===== config.mk =====
export PLATFORM = ihp-sg13g2
export DESIGN_NAME = div_sched
export DESIGN_NICKNAME = d
export VERILOG_FILES = /design/src/rtl/div_sched.sv
export SDC_FILE = /design/constraint.sdc
export NUM_CORES = 1
export LEC_CHECK = 0
export BUFFER_PORTS_ARGS = -buffer_cell sg13g2_buf_4
export CORE_MARGIN = 24
export CORE_UTILIZATION = 54
export DETAILED_ROUTE_END_ITERATION = 6
export GPL_ROUTABILITY_DRIVEN = 0
export HOLD_SLACK_MARGIN = 0.02
export PLACE_DENSITY_LB_ADDON = 0.05
export SYNTH_ARGS = -nofsm -noshare
export SYNTH_HDL_FRONTEND = slang
export SYNTH_SLANG_ARGS = --single-unit

===== constraint.sdc =====
create_clock -name clk -period 2.33 [get_ports clk]
set_input_delay 0 -clock clk [delete_from_list [all_inputs] [get_ports clk]]
set_output_delay 0 -clock clk [all_outputs]
set_load 0.005 [all_outputs]

===== src/rtl/div_sched.sv =====
// Round-robin scheduler for two signed divide requesters. Each accepted op makes 32 passes
// through one external restoring divide stage, and the scheduler applies sign correction.
module div_sched #(
   parameter int unsigned TIMEOUT = 16
) (
   input  logic        clk,
   input  logic        rst,
   input  logic        req0_valid,
   input  logic        req1_valid,
   output logic        req0_ready,
   output logic        req1_ready,
   input  logic [31:0] req0_num,
   input  logic [31:0] req0_den,
   input  logic [31:0] req1_num,
   input  logic [31:0] req1_den,
   output logic        rsp_valid,
   output logic        rsp_id,
   output logic [31:0] rsp_quot,
   output logic [31:0] rsp_rem,
   output logic        rsp_err,
   output logic        busy,
   output logic [31:0] st_A,
   output logic [31:0] st_B,
   output logic [31:0] st_R,
   output logic [31:0] st_Q,
   output logic [4:0]  st_count,
   output logic        st_v,
   input  logic [31:0] st_A_next,
   input  logic [31:0] st_B_next,
   input  logic [31:0] st_R_next,
   input  logic [31:0] st_Q_next,
   input  logic [4:0]  st_count_out,
   input  logic        st_vout
);
   localparam int unsigned W  = 32;
   localparam int unsigned CW = 5;
   localparam int unsigned TW = 5;

   localparam logic [2:0] S_IDLE  = 3'd0;
   localparam logic [2:0] S_ISSUE = 3'd1;
   localparam logic [2:0] S_WAIT  = 3'd2;
   localparam logic [2:0] S_FIX   = 3'd3;
   localparam logic [2:0] S_RESP  = 3'd4;

   logic [2:0]    state, state_n;
   logic          ptr, ptr_n;
   logic          id, id_n;
   logic          sn, sn_n, sd, sd_n;
   logic          err, err_n;
   logic [TW-1:0] tmo, tmo_n;
   logic [W-1:0]  a_n, b_n, r_n, q_n;
   logic [CW-1:0] cnt_n;
   logic          v_n, busy_n;
   logic          rsp_valid_n, rsp_id_n, rsp_err_n;
   logic [W-1:0]  quot_n, rem_n;

   logic          grant1, accept, op_bad;
   logic [W-1:0]  num_s, den_s, num_abs, den_abs;

   // Arbitration, operand screening and next-state logic
   always_comb begin
      state_n     = state;
      ptr_n       = ptr;
      id_n        = id;
      sn_n        = sn;
      sd_n        = sd;
      err_n       = err;
      tmo_n       = tmo;
      a_n         = st_A;
      b_n         = st_B;
      r_n         = st_R;
      q_n         = st_Q;
      cnt_n       = st_count;
      v_n         = 1'b0;
      rsp_valid_n = 1'b0;
      rsp_id_n    = rsp_id;
      rsp_err_n   = rsp_err;
      quot_n      = rsp_quot;
      rem_n       = rsp_rem;

      grant1     = req1_valid & (~req0_valid | ptr);
      accept     = rst & (state == S_IDLE) & (req0_valid | req1_valid);
      req0_ready = accept & ~grant1;
      req1_ready = accept & grant1;
      num_s      = grant1 ? req1_num : req0_num;
      den_s      = grant1 ? req1_den : req0_den;
      num_abs    = num_s[W-1] ? W'(-num_s) : num_s;
      den_abs    = den_s[W-1] ? W'(-den_s) : den_s;
      // The stage compares signed 2R+1 against B, so B must stay within 2^30
      op_bad     = (den_s == '0) | (num_s == {1'b1, {(W-1){1'b0}}}) |
                   (den_abs > W'(32'h4000_0000));

      case (state)
         S_IDLE: begin
            if (accept) begin
               id_n  = grant1;
               ptr_n = ~grant1;
               sn_n  = num_s[W-1];
               sd_n  = den_s[W-1];
               err_n = op_bad;
               // Bad operands still pass through FIX so every response has the same tail
               if (op_bad) begin
                  state_n = S_FIX;
               end else begin
                  a_n     = num_abs;
                  b_n     = den_abs;
                  r_n     = '0;
                  q_n     = '0;
                  cnt_n   = '0;
                  v_n     = 1'b1;
                  state_n = S_ISSUE;
               end
            end
         end
         S_ISSUE: begin
            tmo_n   = '0;
            state_n = S_WAIT;
         end
         S_WAIT: begin
            if (st_vout) begin
               a_n   = st_A_next;
               b_n   = st_B_next;
               r_n   = st_R_next;
               q_n   = st_Q_next;
               cnt_n = st_count_out;
               if (st_count_out == '0) begin
                  state_n = S_FIX;
               end else begin
                  v_n     = 1'b1;
                  state_n = S_ISSUE;
               end
            end else if (tmo == TW'(TIMEOUT - 1)) begin
               err_n   = 1'b1;
               state_n = S_FIX;
            end else begin
               tmo_n = tmo + TW'(1);
            end
         end
         S_FIX: begin
            rsp_valid_n = 1'b1;
            rsp_id_n    = id;
            rsp_err_n   = err;
            quot_n      = err ? '0 : ((sn ^ sd) ? W'(-st_Q) : st_Q);
            rem_n       = err ? '0 : (sn ? W'(-st_R) : st_R);
            state_n     = S_RESP;
         end
         S_RESP: begin
            state_n = S_IDLE;
         end
         default: begin
            state_n = S_IDLE;
         end
      endcase

      busy_n = (state_n != S_IDLE);
   end

   always_ff @(posedge clk) begin
      if (!rst) begin
         state     <= S_IDLE;
         ptr       <= 1'b0;
         id        <= 1'b0;
         sn        <= 1'b0;
         sd        <= 1'b0;
         err       <= 1'b0;
         tmo       <= '0;
         st_A      <= '0;
         st_B      <= '0;
         st_R      <= '0;
         st_Q      <= '0;
         st_count  <= '0;
         st_v      <= 1'b0;
         busy      <= 1'b0;
         rsp_valid <= 1'b0;
         rsp_id    <= 1'b0;
         rsp_err   <= 1'b0;
         rsp_quot  <= '0;
         rsp_rem   <= '0;
      end else begin
         state     <= state_n;
         ptr       <= ptr_n;
         id        <= id_n;
         sn        <= sn_n;
         sd        <= sd_n;
         err       <= err_n;
         tmo       <= tmo_n;
         st_A      <= a_n;
         st_B      <= b_n;
         st_R      <= r_n;
         st_Q      <= q_n;
         st_count  <= cnt_n;
         st_v      <= v_n;
         busy      <= busy_n;
         rsp_valid <= rsp_valid_n;
         rsp_id    <= rsp_id_n;
         rsp_err   <= rsp_err_n;
         rsp_quot  <= quot_n;
         rsp_rem   <= rem_n;
      end
   end

endmodule


==> results of run 1 <==
-- cell usage in the layout, fill, tap and decap left out, drive strengths merged, types with 10 or more instances in the layout --
cell type / count
buf: 736
inv: 26
and3: 12
mux2: 57
nand2: 93
a21oi: 151
nor3: 148
nand3: 87
or3: 13
xnor2: 54
xor2: 67
nor2b: 13
a22oi: 31
a221oi: 63
or4: 10
and2: 114
nor2: 114
o21ai: 175
dfrbpq: 214
nor4: 32
dlygate4sd3: 132
tiehi: 214
or2: 23
-- routing by layer --
layer,up-vias,global-route usage (%),share of wire [%]
Metal4,14,0.890,6.1
Metal2,7697,36.9,49
Metal3,700,24.3,45
Metal5,-,0,0.13
Metal1,7768,-,-
-- stage by stage --
step / instances / setup slack [ns]
2_1_floorplan: 1949 / 0.606
3_3_place_gp: 2434 / 0.240
3_5_place_dp: 2434 / 0.153
4_1_cts: 2600 / 0.140
5_1_grt: 2604 / 0.0234
6_report: 2604 / 0.155
-- registers in the layout, indices dropped and copies added (netlist names), 5 cells and up --
| register | flops |
|---|---|
| st_R | 32 |
| tmo | 5 |
| rsp_rem | 32 |
| st_count | 5 |
| st_B | 32 |
| rsp_quot | 32 |
| st_Q | 32 |
| st_A | 32 |
-- path summary, 6_finish.rpt --
| check | start | end | slack, ns | cells after the start |
|---|---|---|---|---|
| max | ptr$_SDFFE_PN0P_ | st_A[13]$_SDFFE_PN0P_ | 0.15 | 12 |
| min | st_B_next[31] | st_B[31]$_SDFFE_PN0P_ | 0.04 | 4 |
| max reg2reg | ptr$_SDFFE_PN0P_ | st_A[13]$_SDFFE_PN0P_ | 0.15 | 12 |
| min reg2reg | rsp_rem[14]$_SDFFE_PN0P_ | rsp_rem[14]$_SDFFE_PN0P_ | 0.28 | 2 |
-- cell type report --
| type | instances | area, um2 |
|---|---|---|
| tie | 214 | 1550 |
| clock buffer | 33 | 1390 |
| sequential | 214 | 10500 |
| clock inverter | 1 | 7.26 |
| fill | 1862 | 9480 |
| multi-input combinational | 1282 | 13200 |
| timing repair buffer | 835 | 10900 |
| inverter | 25 | 138 |
-- Yosys cell counts (all sizes together), types with 8 or more instances --
| cell type | instances |
|---|---|
| and2 | 114 |
| nor4 | 32 |
| a21oi | 151 |
| inv | 25 |
| or2 | 23 |
| dfrbpq | 214 |
| nor2 | 114 |
| xor2 | 67 |
| and3 | 12 |
| or3 | 13 |
| a221oi | 63 |
| o21ai | 175 |
| nor2b | 13 |
| xnor2 | 54 |
| or4 | 10 |
| buf | 214 |
| nand2 | 93 |
| nor3 | 148 |
| nand2b | 8 |
| mux2 | 57 |
| a21o | 8 |
| nand3 | 87 |
| a22oi | 31 |
-- cells by family (layout without fill, tap and decap cells) --
kind of cell / after synthesis / in the layout / share of synthesized area, %
muxes: 57 / 57 / 3.99
and+or+nand+nor: 676 / 676 / 23.4
other: 1 / 214 / 0.0280
buffers and inverters: 239 / 894 / 8.73
DFF: 214 / 214 / 40.4
xor gates and xnor gates: 121 / 121 / 6.77
AOI/OAI and AO/OA: 428 / 428 / 16.7
-- worst reg2reg max path: stages, from the launching register on --
cell and delay (ns):
dfrbpq_1 0.20, nand2b_2 0.16, buf_1 0.13, a21oi_1 0.12, a22oi_1 0.14, nor4_2 0.25
a221oi_1 0.17, a21oi_2 0.19, buf_8 0.14, buf_8 0.08, buf_1 0.12, a221oi_1 0.10
nor3_1 0.20
-- power groups by stage --
stage               combinational [mW]  sequential (mW)  clock (mW)
floorplan                         1.17             5.35           0
global placement                  1.99             5.38           0
detailed placement                2.02             5.39           0
CTS                               2.18             5.35        2.99
global route                      2.41             5.37        3.14
finish                            2.24             5.35        3.01
-- repair_timing --
| action | 4_1_cts | 5_1_grt |
|---|---|---|
| hold endpoints to repair | 140 | 0 |
| hold buffers | 132 | 0 |
| setup endpoints to repair | 0 | 20 |
| setup buffers | 0 | 4 |
| gates resized for setup | 0 | 3 |
==> flow_summary.json, run 1 <==
{
  "wl_metal2_um": 41800,
  "drc": 0,
  "syn_inst": 1736,
  "path_clk_slew_ns": 0.03,
  "worstMarginPinSlew_ns": 0.581,
  "wl_metal4_um": 5210,
  "grt_pass1_vias": 16000,
  "vias": 16200,
  "synth_top_area_share_pct": 40.4,
  "min_period_ns": 2.18,
  "firstDrtPassIters": 5,
  "core_um2": 47200,
  "postRouteAntennaNets": 0,
  "arrival_ns": 2.31,
  "yosys_warnings": 1,
  "utilization_pct": 79.9,
  "hold_violations": 0,
  "max_clock_freq_mhz": 460,
  "diodes": 0,
  "chipWidth_um": 267,
  "combPwrFrac_pct": 21.1,
  "viasPerCell": 6.21,
  "p_sw_mw": 2.37,
  "grt_pass1_wl_um": 125000,
  "die_h_um": 267,
  "initial_core_util_pct": 55.0,
  "antenna_found_initial": 0,
  "place_hpwl_um": 68200,
  "clock_sinks": 214,
  "critPathTopFamily": "compound AO/OA/AOI/OAI gates",
  "cts_max_path_buffers": 3,
  "cp_max_fo": 8,
  "slowest_stage": "nor4_2",
  "gr-usage-all-layers_pct": 15.2,
  "synthDistinctLibCells": 36,
  "setup_viol": 0,
  "synth-seq-cells": 214,
  "slew_viol_final": 0,
  "drt-total-wl_um": 85300,
  "status": "finished, final reports clean",
  "skew_ns": 0.0120,
  "fin_nets": 2870,
  "cp-start-kind": "register",
  "post-route-period-util_pct": 93.4,
  "power_mw": 10.6,
  "cts_inserted_buffers": 32,
  "cp_slowest_stage_delay_ns": 0.25,
  "design_area_um2": 37700,
  "p_int_mw": 8.23,
  "io_buffer_count": 469,
  "cts_root_buffer": "buf_8",
  "synth_top_area_cell": "dfrbpq_1",
  "slew_headroom_pct": 76.8,
  "path_cells": "nand2b_2 > buf_1 > a21oi_1 > a22oi_1 > nor4_2 > a221oi_1 > a21oi_2 > buf_8 > buf_8 > buf_1 > a221oi_1 > nor3_1",
  "critPathRequiredTime_ns": 2.46,
  "clock_latency_ns": 0.31,
  "grt-ovfl-total": 0,
  "h-tree-depth": 2,
  "synthTopCellsByArea": "dfrbpq_1 40%, o21ai_1 6.1%, a21oi_1 5.1%",
  "synth_area_um2": 26000,
  "seq_area_frac_synth_pct": 40.4,
  "synth_ff_type": "dfrbpq_1",
  "min_path_type": "in -> reg",
  "dieArea_um2": 71400,
  "grt_max_degree": 9,
  "p_per_area_nw_per_um2": 281,
  "hold_ws_ns": 0.0367,
  "wire_per_inst_um": 32.8,
  "routed-wl-metal3_um": 38200,
  "ir_drop_mv": 10.2,
  "fanout_violations": 0,
  "rsz0062_at_grt": "no",
  "areaGrowthSynthToFinish_pct": 45.2,
  "drive_gt1_share_pct": 21.5,
  "ioPinCount": 470,
  "fp-row-count": 57,
  "cts_tree": "done",
  "nWellTaps": 0,
  "place_area_um2": 34100,
  "path_buf_inv": 4,
  "setup-tns-final_ns": 0,
  "clkPwrFrac_pct": 28.4,
  "power_frac_seq_pct": 50.5,
  "setup.worst_path.class": "reg -> reg",
  "syn_avg_cell_area_um2": 14.9,
  "end_kind": "register",
  "p_leak_nw": 936,
  "drt_iter0_drc": 1390,
  "sw_frac_of_total_pct": 22.4,
  "cap_violations": 0
}
(Power assumes the default switching activity.)
==> inputs of run 2 (changes only) <==
--- a/config.mk
+++ b/config.mk
@@ -11,7 +11,7 @@
 export DETAILED_ROUTE_END_ITERATION = 6
 export GPL_ROUTABILITY_DRIVEN = 0
 export HOLD_SLACK_MARGIN = 0.02
-export PLACE_DENSITY_LB_ADDON = 0.05
+export PLACE_DENSITY_LB_ADDON = 0.1
 export SYNTH_ARGS = -nofsm -noshare
 export SYNTH_HDL_FRONTEND = slang
 export SYNTH_SLANG_ARGS = --single-unit
==> run 2 against run 1 <==
Largest cell class unchanged; combinational power about the same; clock-buffer cell count unchanged; critical endpoint is now st_B[2]$_SDFFE_PN0P_; first-iteration DRC count up 0.72%.
==> flow_summary.json, run 2 (same netlist as run 1, synthesis figures left out) <==
{
  "status": "finished, final reports clean",
  "grt_pass1_wl_um": 125000,
  "setup_viol": 0,
  "min_period_ns": 2.18,
  "grt_pass1_vias": 16000,
  "fp-row-count": 57,
  "wire_per_inst_um": 33.1,
  "cts_inserted_buffers": 32,
  "firstDrtPassIters": 5,
  "viasPerCell": 6.27,
  "ff2ff_path_depth": 12,
  "grt_max_degree": 9,
  "worstMarginPinSlew_ns": 0.555,
  "vias": 16300,
  "reg2reg_slack_ns": 0.15,
  "dieArea_um2": 71400,
  "p_per_area_nw_per_um2": 282,
  "initial_core_util_pct": 55.0,
  "critPathRequiredTime_ns": 2.49,
  "drt-total-wl_um": 86000,
  "cpMostUsedCell": "buf_1",
  "slowest_stage": "buf_1",
  "cap_violations": 0,
  "chipWidth_um": 267,
  "hold_violations": 0,
  "gr-usage-all-layers_pct": 15.3,
  "ir_drop_mv": 5.16,
  "antenna_found_initial": 0,
  "fanout_violations": 0,
  "setup.worst_path.class": "reg -> reg",
  "ioPinCount": 470,
  "grt-ovfl-total": 0,
  "cp_max_fo": 8,
  "place_hpwl_um": 68700,
  "post-route-period-util_pct": 93.7,
  "drt_iter0_drc": 1400,
  "fin_nets": 2866,
  "core_um2": 47200,
  "drc": 0,
  "cts_setup_buffers": 0,
  "drive_gt1_share_pct": 21.3,
  "cp_slowest_stage_delay_ns": 0.22,
  "max_clock_freq_mhz": 458,
  "clock_latency_ns": 0.31,
  "cts_root_buffer": "buf_8",
  "die_h_um": 267,
  "clock_sinks": 214,
  "path_cells": "nor2b_2 > buf_2 > buf_1 > nor4_1 > a22oi_1 > nor2_2 > a221oi_1 > a21oi_2 > buf_1 > buf_1 > a221oi_1 > nor3_1",
  "setup-tns-final_ns": 0,
  "diodes": 0,
  "hold_depth": 4,
  "final_cell_mix": "471 x buf_4, 214 x dfrbpq_1, 214 x tiehi",
  "areaGrowthSynthToFinish_pct": 44.6,
  "arrival_ns": 2.34,
  "cts_tree": "done",
  "min_path_type": "in -> reg",
  "final_common_cell": "buf_4",
  "cts_max_path_buffers": 3,
  "nWellTaps": 0,
  "io_buffer_count": 469,
  "path_clk_slew_ns": 0.03,
  "fill_cells": 1893,
  "h-tree-depth": 2,
  "p_leak_nw": 940,
  "rsz0062_at_grt": "no",
  "cp-start-kind": "register",
  "final_cells": 2600,
  "place_inst": 2434,
  "skew_ns": 0.00865,
  "postRouteAntennaNets": 0,
  "slew_headroom_pct": 77.9,
  "end_kind": "register",
  "slew_viol_final": 0
}
[run 2: worst paths after layout]
path | from | endpoint
worst max-delay path | ptr$_SDFFE_PN0P_ | st_B[2]$_SDFFE_PN0P_
worst min-delay path | st_A_next[31] | st_A[31]$_SDFFE_PN0P_
worst max register to register | ptr$_SDFFE_PN0P_ | st_B[2]$_SDFFE_PN0P_
worst min register to register | rsp_quot[20]$_SDFFE_PN0P_ | rsp_quot[20]$_SDFFE_PN0P_
[run 2: layout make-up]
| class | count | area, um2 | area share (%) |
|---|---|---|---|
| clock buffers | 33 | 1390 | 3.70 |
| clock inverters | 1 | 7.26 | 0.0193 |
| inverters | 25 | 138 | 0.367 |
| multi-input cells | 1282 | 13200 | 35.2 |
| flip-flops and latches | 214 | 10500 | 27.9 |
| tie cells | 214 | 1550 | 4.14 |
| repair buffers | 831 | 10800 | 28.7 |
[run 2: routing by layer]
metal / share of wire, % / track usage [%] / routed length, um / vias up
Metal5: 0.16 / 0.0429 / 137 / -
Metal3: 45 / 24.0 / 38300 / 883
Metal1: - / - / - / 7781
Metal4: 7.2 / 1.22 / 6170 / 19
Metal2: 48 / 37.4 / 41400 / 7628
[run 2: what timing repair did]
item | CTS | global route
gates resized for setup | 0 | 10
hold endpoints to repair | 140 | 0
setup endpoints to repair | 0 | 124
hold buffers | 132 | 0
[run 2: worst max-delay path, delay by kind of cell (launching register included)]
kind / cells / cell delay [ns]
and+or+nand+nor: 4 / 0.53
AOI/OAI and AO/OA: 4 / 0.60
buffers and inverters: 4 / 0.72
DFF: 1 / 0.21
[run 2: through the flow]
step                hold slack (ns)  util (%)  cell area, um2  total power, mW  setup WS [ns]
floorplan                     0.113         -           27500             6.53          0.606
global placement              0.181      72.0           34000             7.37          0.127
detailed placement            0.183      72.0           34000             7.41         0.0313
global route                 0.0631      79.6           37500             10.9        0.00114
finish                       0.0614      79.6           37500             10.6          0.148
CTS                          0.0383      79.5           37500             10.5         0.0114
[run 2: report_power, final]
part	internal, mW	switching [mW]
Clock	1.89	1.10
Combinational	1.07	1.17
Sequential	5.25	0.106
==> inputs of run 3 (changes only) <==
--- a/config.mk
+++ b/config.mk
@@ -11,7 +11,7 @@
 export DETAILED_ROUTE_END_ITERATION = 6
 export GPL_ROUTABILITY_DRIVEN = 0
 export HOLD_SLACK_MARGIN = 0.02
-export PLACE_DENSITY_LB_ADDON = 0.1
+export PLACE_DENSITY = 0.8
 export SYNTH_ARGS = -nofsm -noshare
 export SYNTH_HDL_FRONTEND = slang
 export SYNTH_SLANG_ARGS = --single-unit
==> run 3 against run 2 <==
Critical path depth unchanged; fmax fell by 2.0%; flip-flop and latch count unchanged; highest routed layer unchanged; non-clock buffer count decreased by 4; sequential share of layout area is 0.068 points higher; via count decreased by 1.3%; sequential power hardly changed; largest cell class unchanged.
==> flow_summary.json, run 3 (same netlist as run 1, synthesis figures left out) <==
{
  "diodes": 0,
  "critPathRequiredTime_ns": 2.50,
  "grt_max_degree": 9,
  "chipWidth_um": 267,
  "p_per_area_nw_per_um2": 282,
  "fin_nets": 2862,
  "utilization_pct": 79.4,
  "crit_path_end": "st_B[0]$_SDFFE_PN0P_",
  "viasPerCell": 6.20,
  "grt_pass1_wl_um": 125000,
  "path_clk_slew_ns": 0.03,
  "slowest_stage": "nor4_2",
  "cts_inserted_buffers": 32,
  "hp-start": "st_A_next[23]",
  "post-route-period-util_pct": 95.5,
  "initial_core_util_pct": 55.0,
  "core_um2": 47200,
  "cts_max_path_buffers": 3,
  "top_usage_layer": "Metal2",
  "h-tree-depth": 2,
  "firstDrtPassIters": 5,
  "clock_latency_ns": 0.31,
  "dieArea_um2": 71400,
  "drc": 0,
  "skew_ns": 0.0121,
  "power_mw": 10.6,
  "metal4_usage_pct": 1.34,
  "p_leak_nw": 946,
  "dp_slack_ns": 0.0825,
  "ioPinCount": 470,
  "timing.rr.start": "ptr$_SDFFE_PN0P_",
  "setup.worst_path.start": "ptr$_SDFFE_PN0P_",
  "hold_ws_ns": 0.0470,
  "place_inst": 2430,
  "postRouteAntennaNets": 0,
  "slew_headroom_pct": 78.5,
  "cp_slowest_stage_delay_ns": 0.24,
  "design_area_um2": 37400,
  "clock_sinks": 214,
  "reg2reg_slack_ns": 0.10,
  "min_period_ns": 2.23,
  "drive_gt1_share_pct": 21.3,
  "vias": 16100,
  "fanout_violations": 0,
  "fill_cells": 1896,
  "fin_ws_ns": 0.104,
  "wire_per_inst_um": 33.2,
  "final_common_cell": "buf_4",
  "cp-start-kind": "register",
  "r2r-end": "st_B[0]$_SDFFE_PN0P_",
  "grt_use_metal3_pct": 24.4,
  "arrival_ns": 2.40,
  "worstMarginPinSlew_ns": 0.538,
  "min_path_type": "in -> reg",
  "hold_violations": 0,
  "drt_iter0_drc": 1365,
  "cts_tree": "done",
  "slew_viol_final": 0,
  "nWellTaps": 0,
  "multiInputGateArea_um2": 13200,
  "grt_util_metal2_pct": 36.7,
  "antenna_found_initial": 0,
  "die_h_um": 267,
  "end_kind": "register",
  "cap_violations": 0,
  "setup-tns-final_ns": 0,
  "grt_pass1_vias": 16000,
  "place_hpwl_um": 69100,
  "setup.worst_path.class": "reg -> reg",
  "ff2ff_path_depth": 12,
  "final_cells": 2596,
  "cp_max_fo": 8,
  "ir_drop_mv": 4.61,
  "max_clock_freq_mhz": 449,
  "setup_viol": 0,
  "drt-total-wl_um": 86200,
  "final_cell_mix": "470 x buf_4, 214 x dfrbpq_1, 214 x tiehi",
  "areaGrowthSynthToFinish_pct": 44.3,
  "gr-usage-all-layers_pct": 15.3,
  "fp-row-count": 57,
  "register_area_um2": 10500,
  "path_cells": "nor2b_2 > buf_1 > nor4_1 > a22oi_1 > nor4_2 > a221oi_1 > a21oi_2 > buf_2 > buf_2 > buf_1 > nand3_1 > a21oi_1",
  "cts_root_buffer": "buf_8",
  "grt-ovfl-total": 0,
  "io_buffer_count": 469,
  "place_area_um2": 33900,
  "status": "finished, final reports clean"
}
[run 3: changes by cell type in the layout (fill, tap and decap cells not counted)]
cell / change
buf_1: +2
dlygate4sd3_1: -3
a21oi_2: +1
buf_4: -1
buf_8: -2
a21oi_1: -1
[run 3: layout make-up]
class	instances	share of cell area, %
sequential	214	28.0
timing repair buffer	827	28.5
tie	214	4.15
clock inverter	1	0.0194
clock buffer	33	3.71
inverter	25	0.368
multi-input combinational	1282	35.3
[run 3: worst max-delay path, delay by kind of cell (launching register included)]
kind | cells | cell delay [ns]
AO/OA/AOI/OAI | 4 | 0.61
AND/OR/NAND/NOR | 4 | 0.63
buffers and inverters | 4 | 0.63
flip-flops | 1 | 0.21
[run 3: worst min path at each step]
stage,end,cells past startpoint,slack (ns)
final,st_A[23]$_SDFFE_PN0P_,4,0.05
after floorplan,st_A[10]$_SDFFE_PN0P_,2,0.11
after global routing,st_A[23]$_SDFFE_PN0P_,4,0.03
after detailed placement,st_B[13]$_SDFFE_PN0P_,3,0.19
after CTS,st_A[23]$_SDFFE_PN0P_,4,0.03
after global placement,st_A[10]$_SDFFE_PN0P_,3,0.19
[run 3: metal layers]
metal	part of all wire, %	wire, um	vias to the layer above
Metal2	49	41900	7590
Metal5	0.20	175	-
Metal3	45	38600	734
Metal1	-	-	7749
Metal4	6.5	5580	24
[run 3: what timing repair did]
item / 4_1_cts / 5_1_grt
hold endpoints to repair: 137 / 0
hold buffers: 129 / 0
gates resized for setup: 0 / 17
setup buffers: 0 / 3
setup endpoints to repair: 0 / 102
[run 3: report_power, final]
group          total, mW  switching, mW  internal (mW)
Clock               2.98           1.08           1.90
Combinational       2.22           1.16           1.06
Sequential          5.36          0.107           5.25
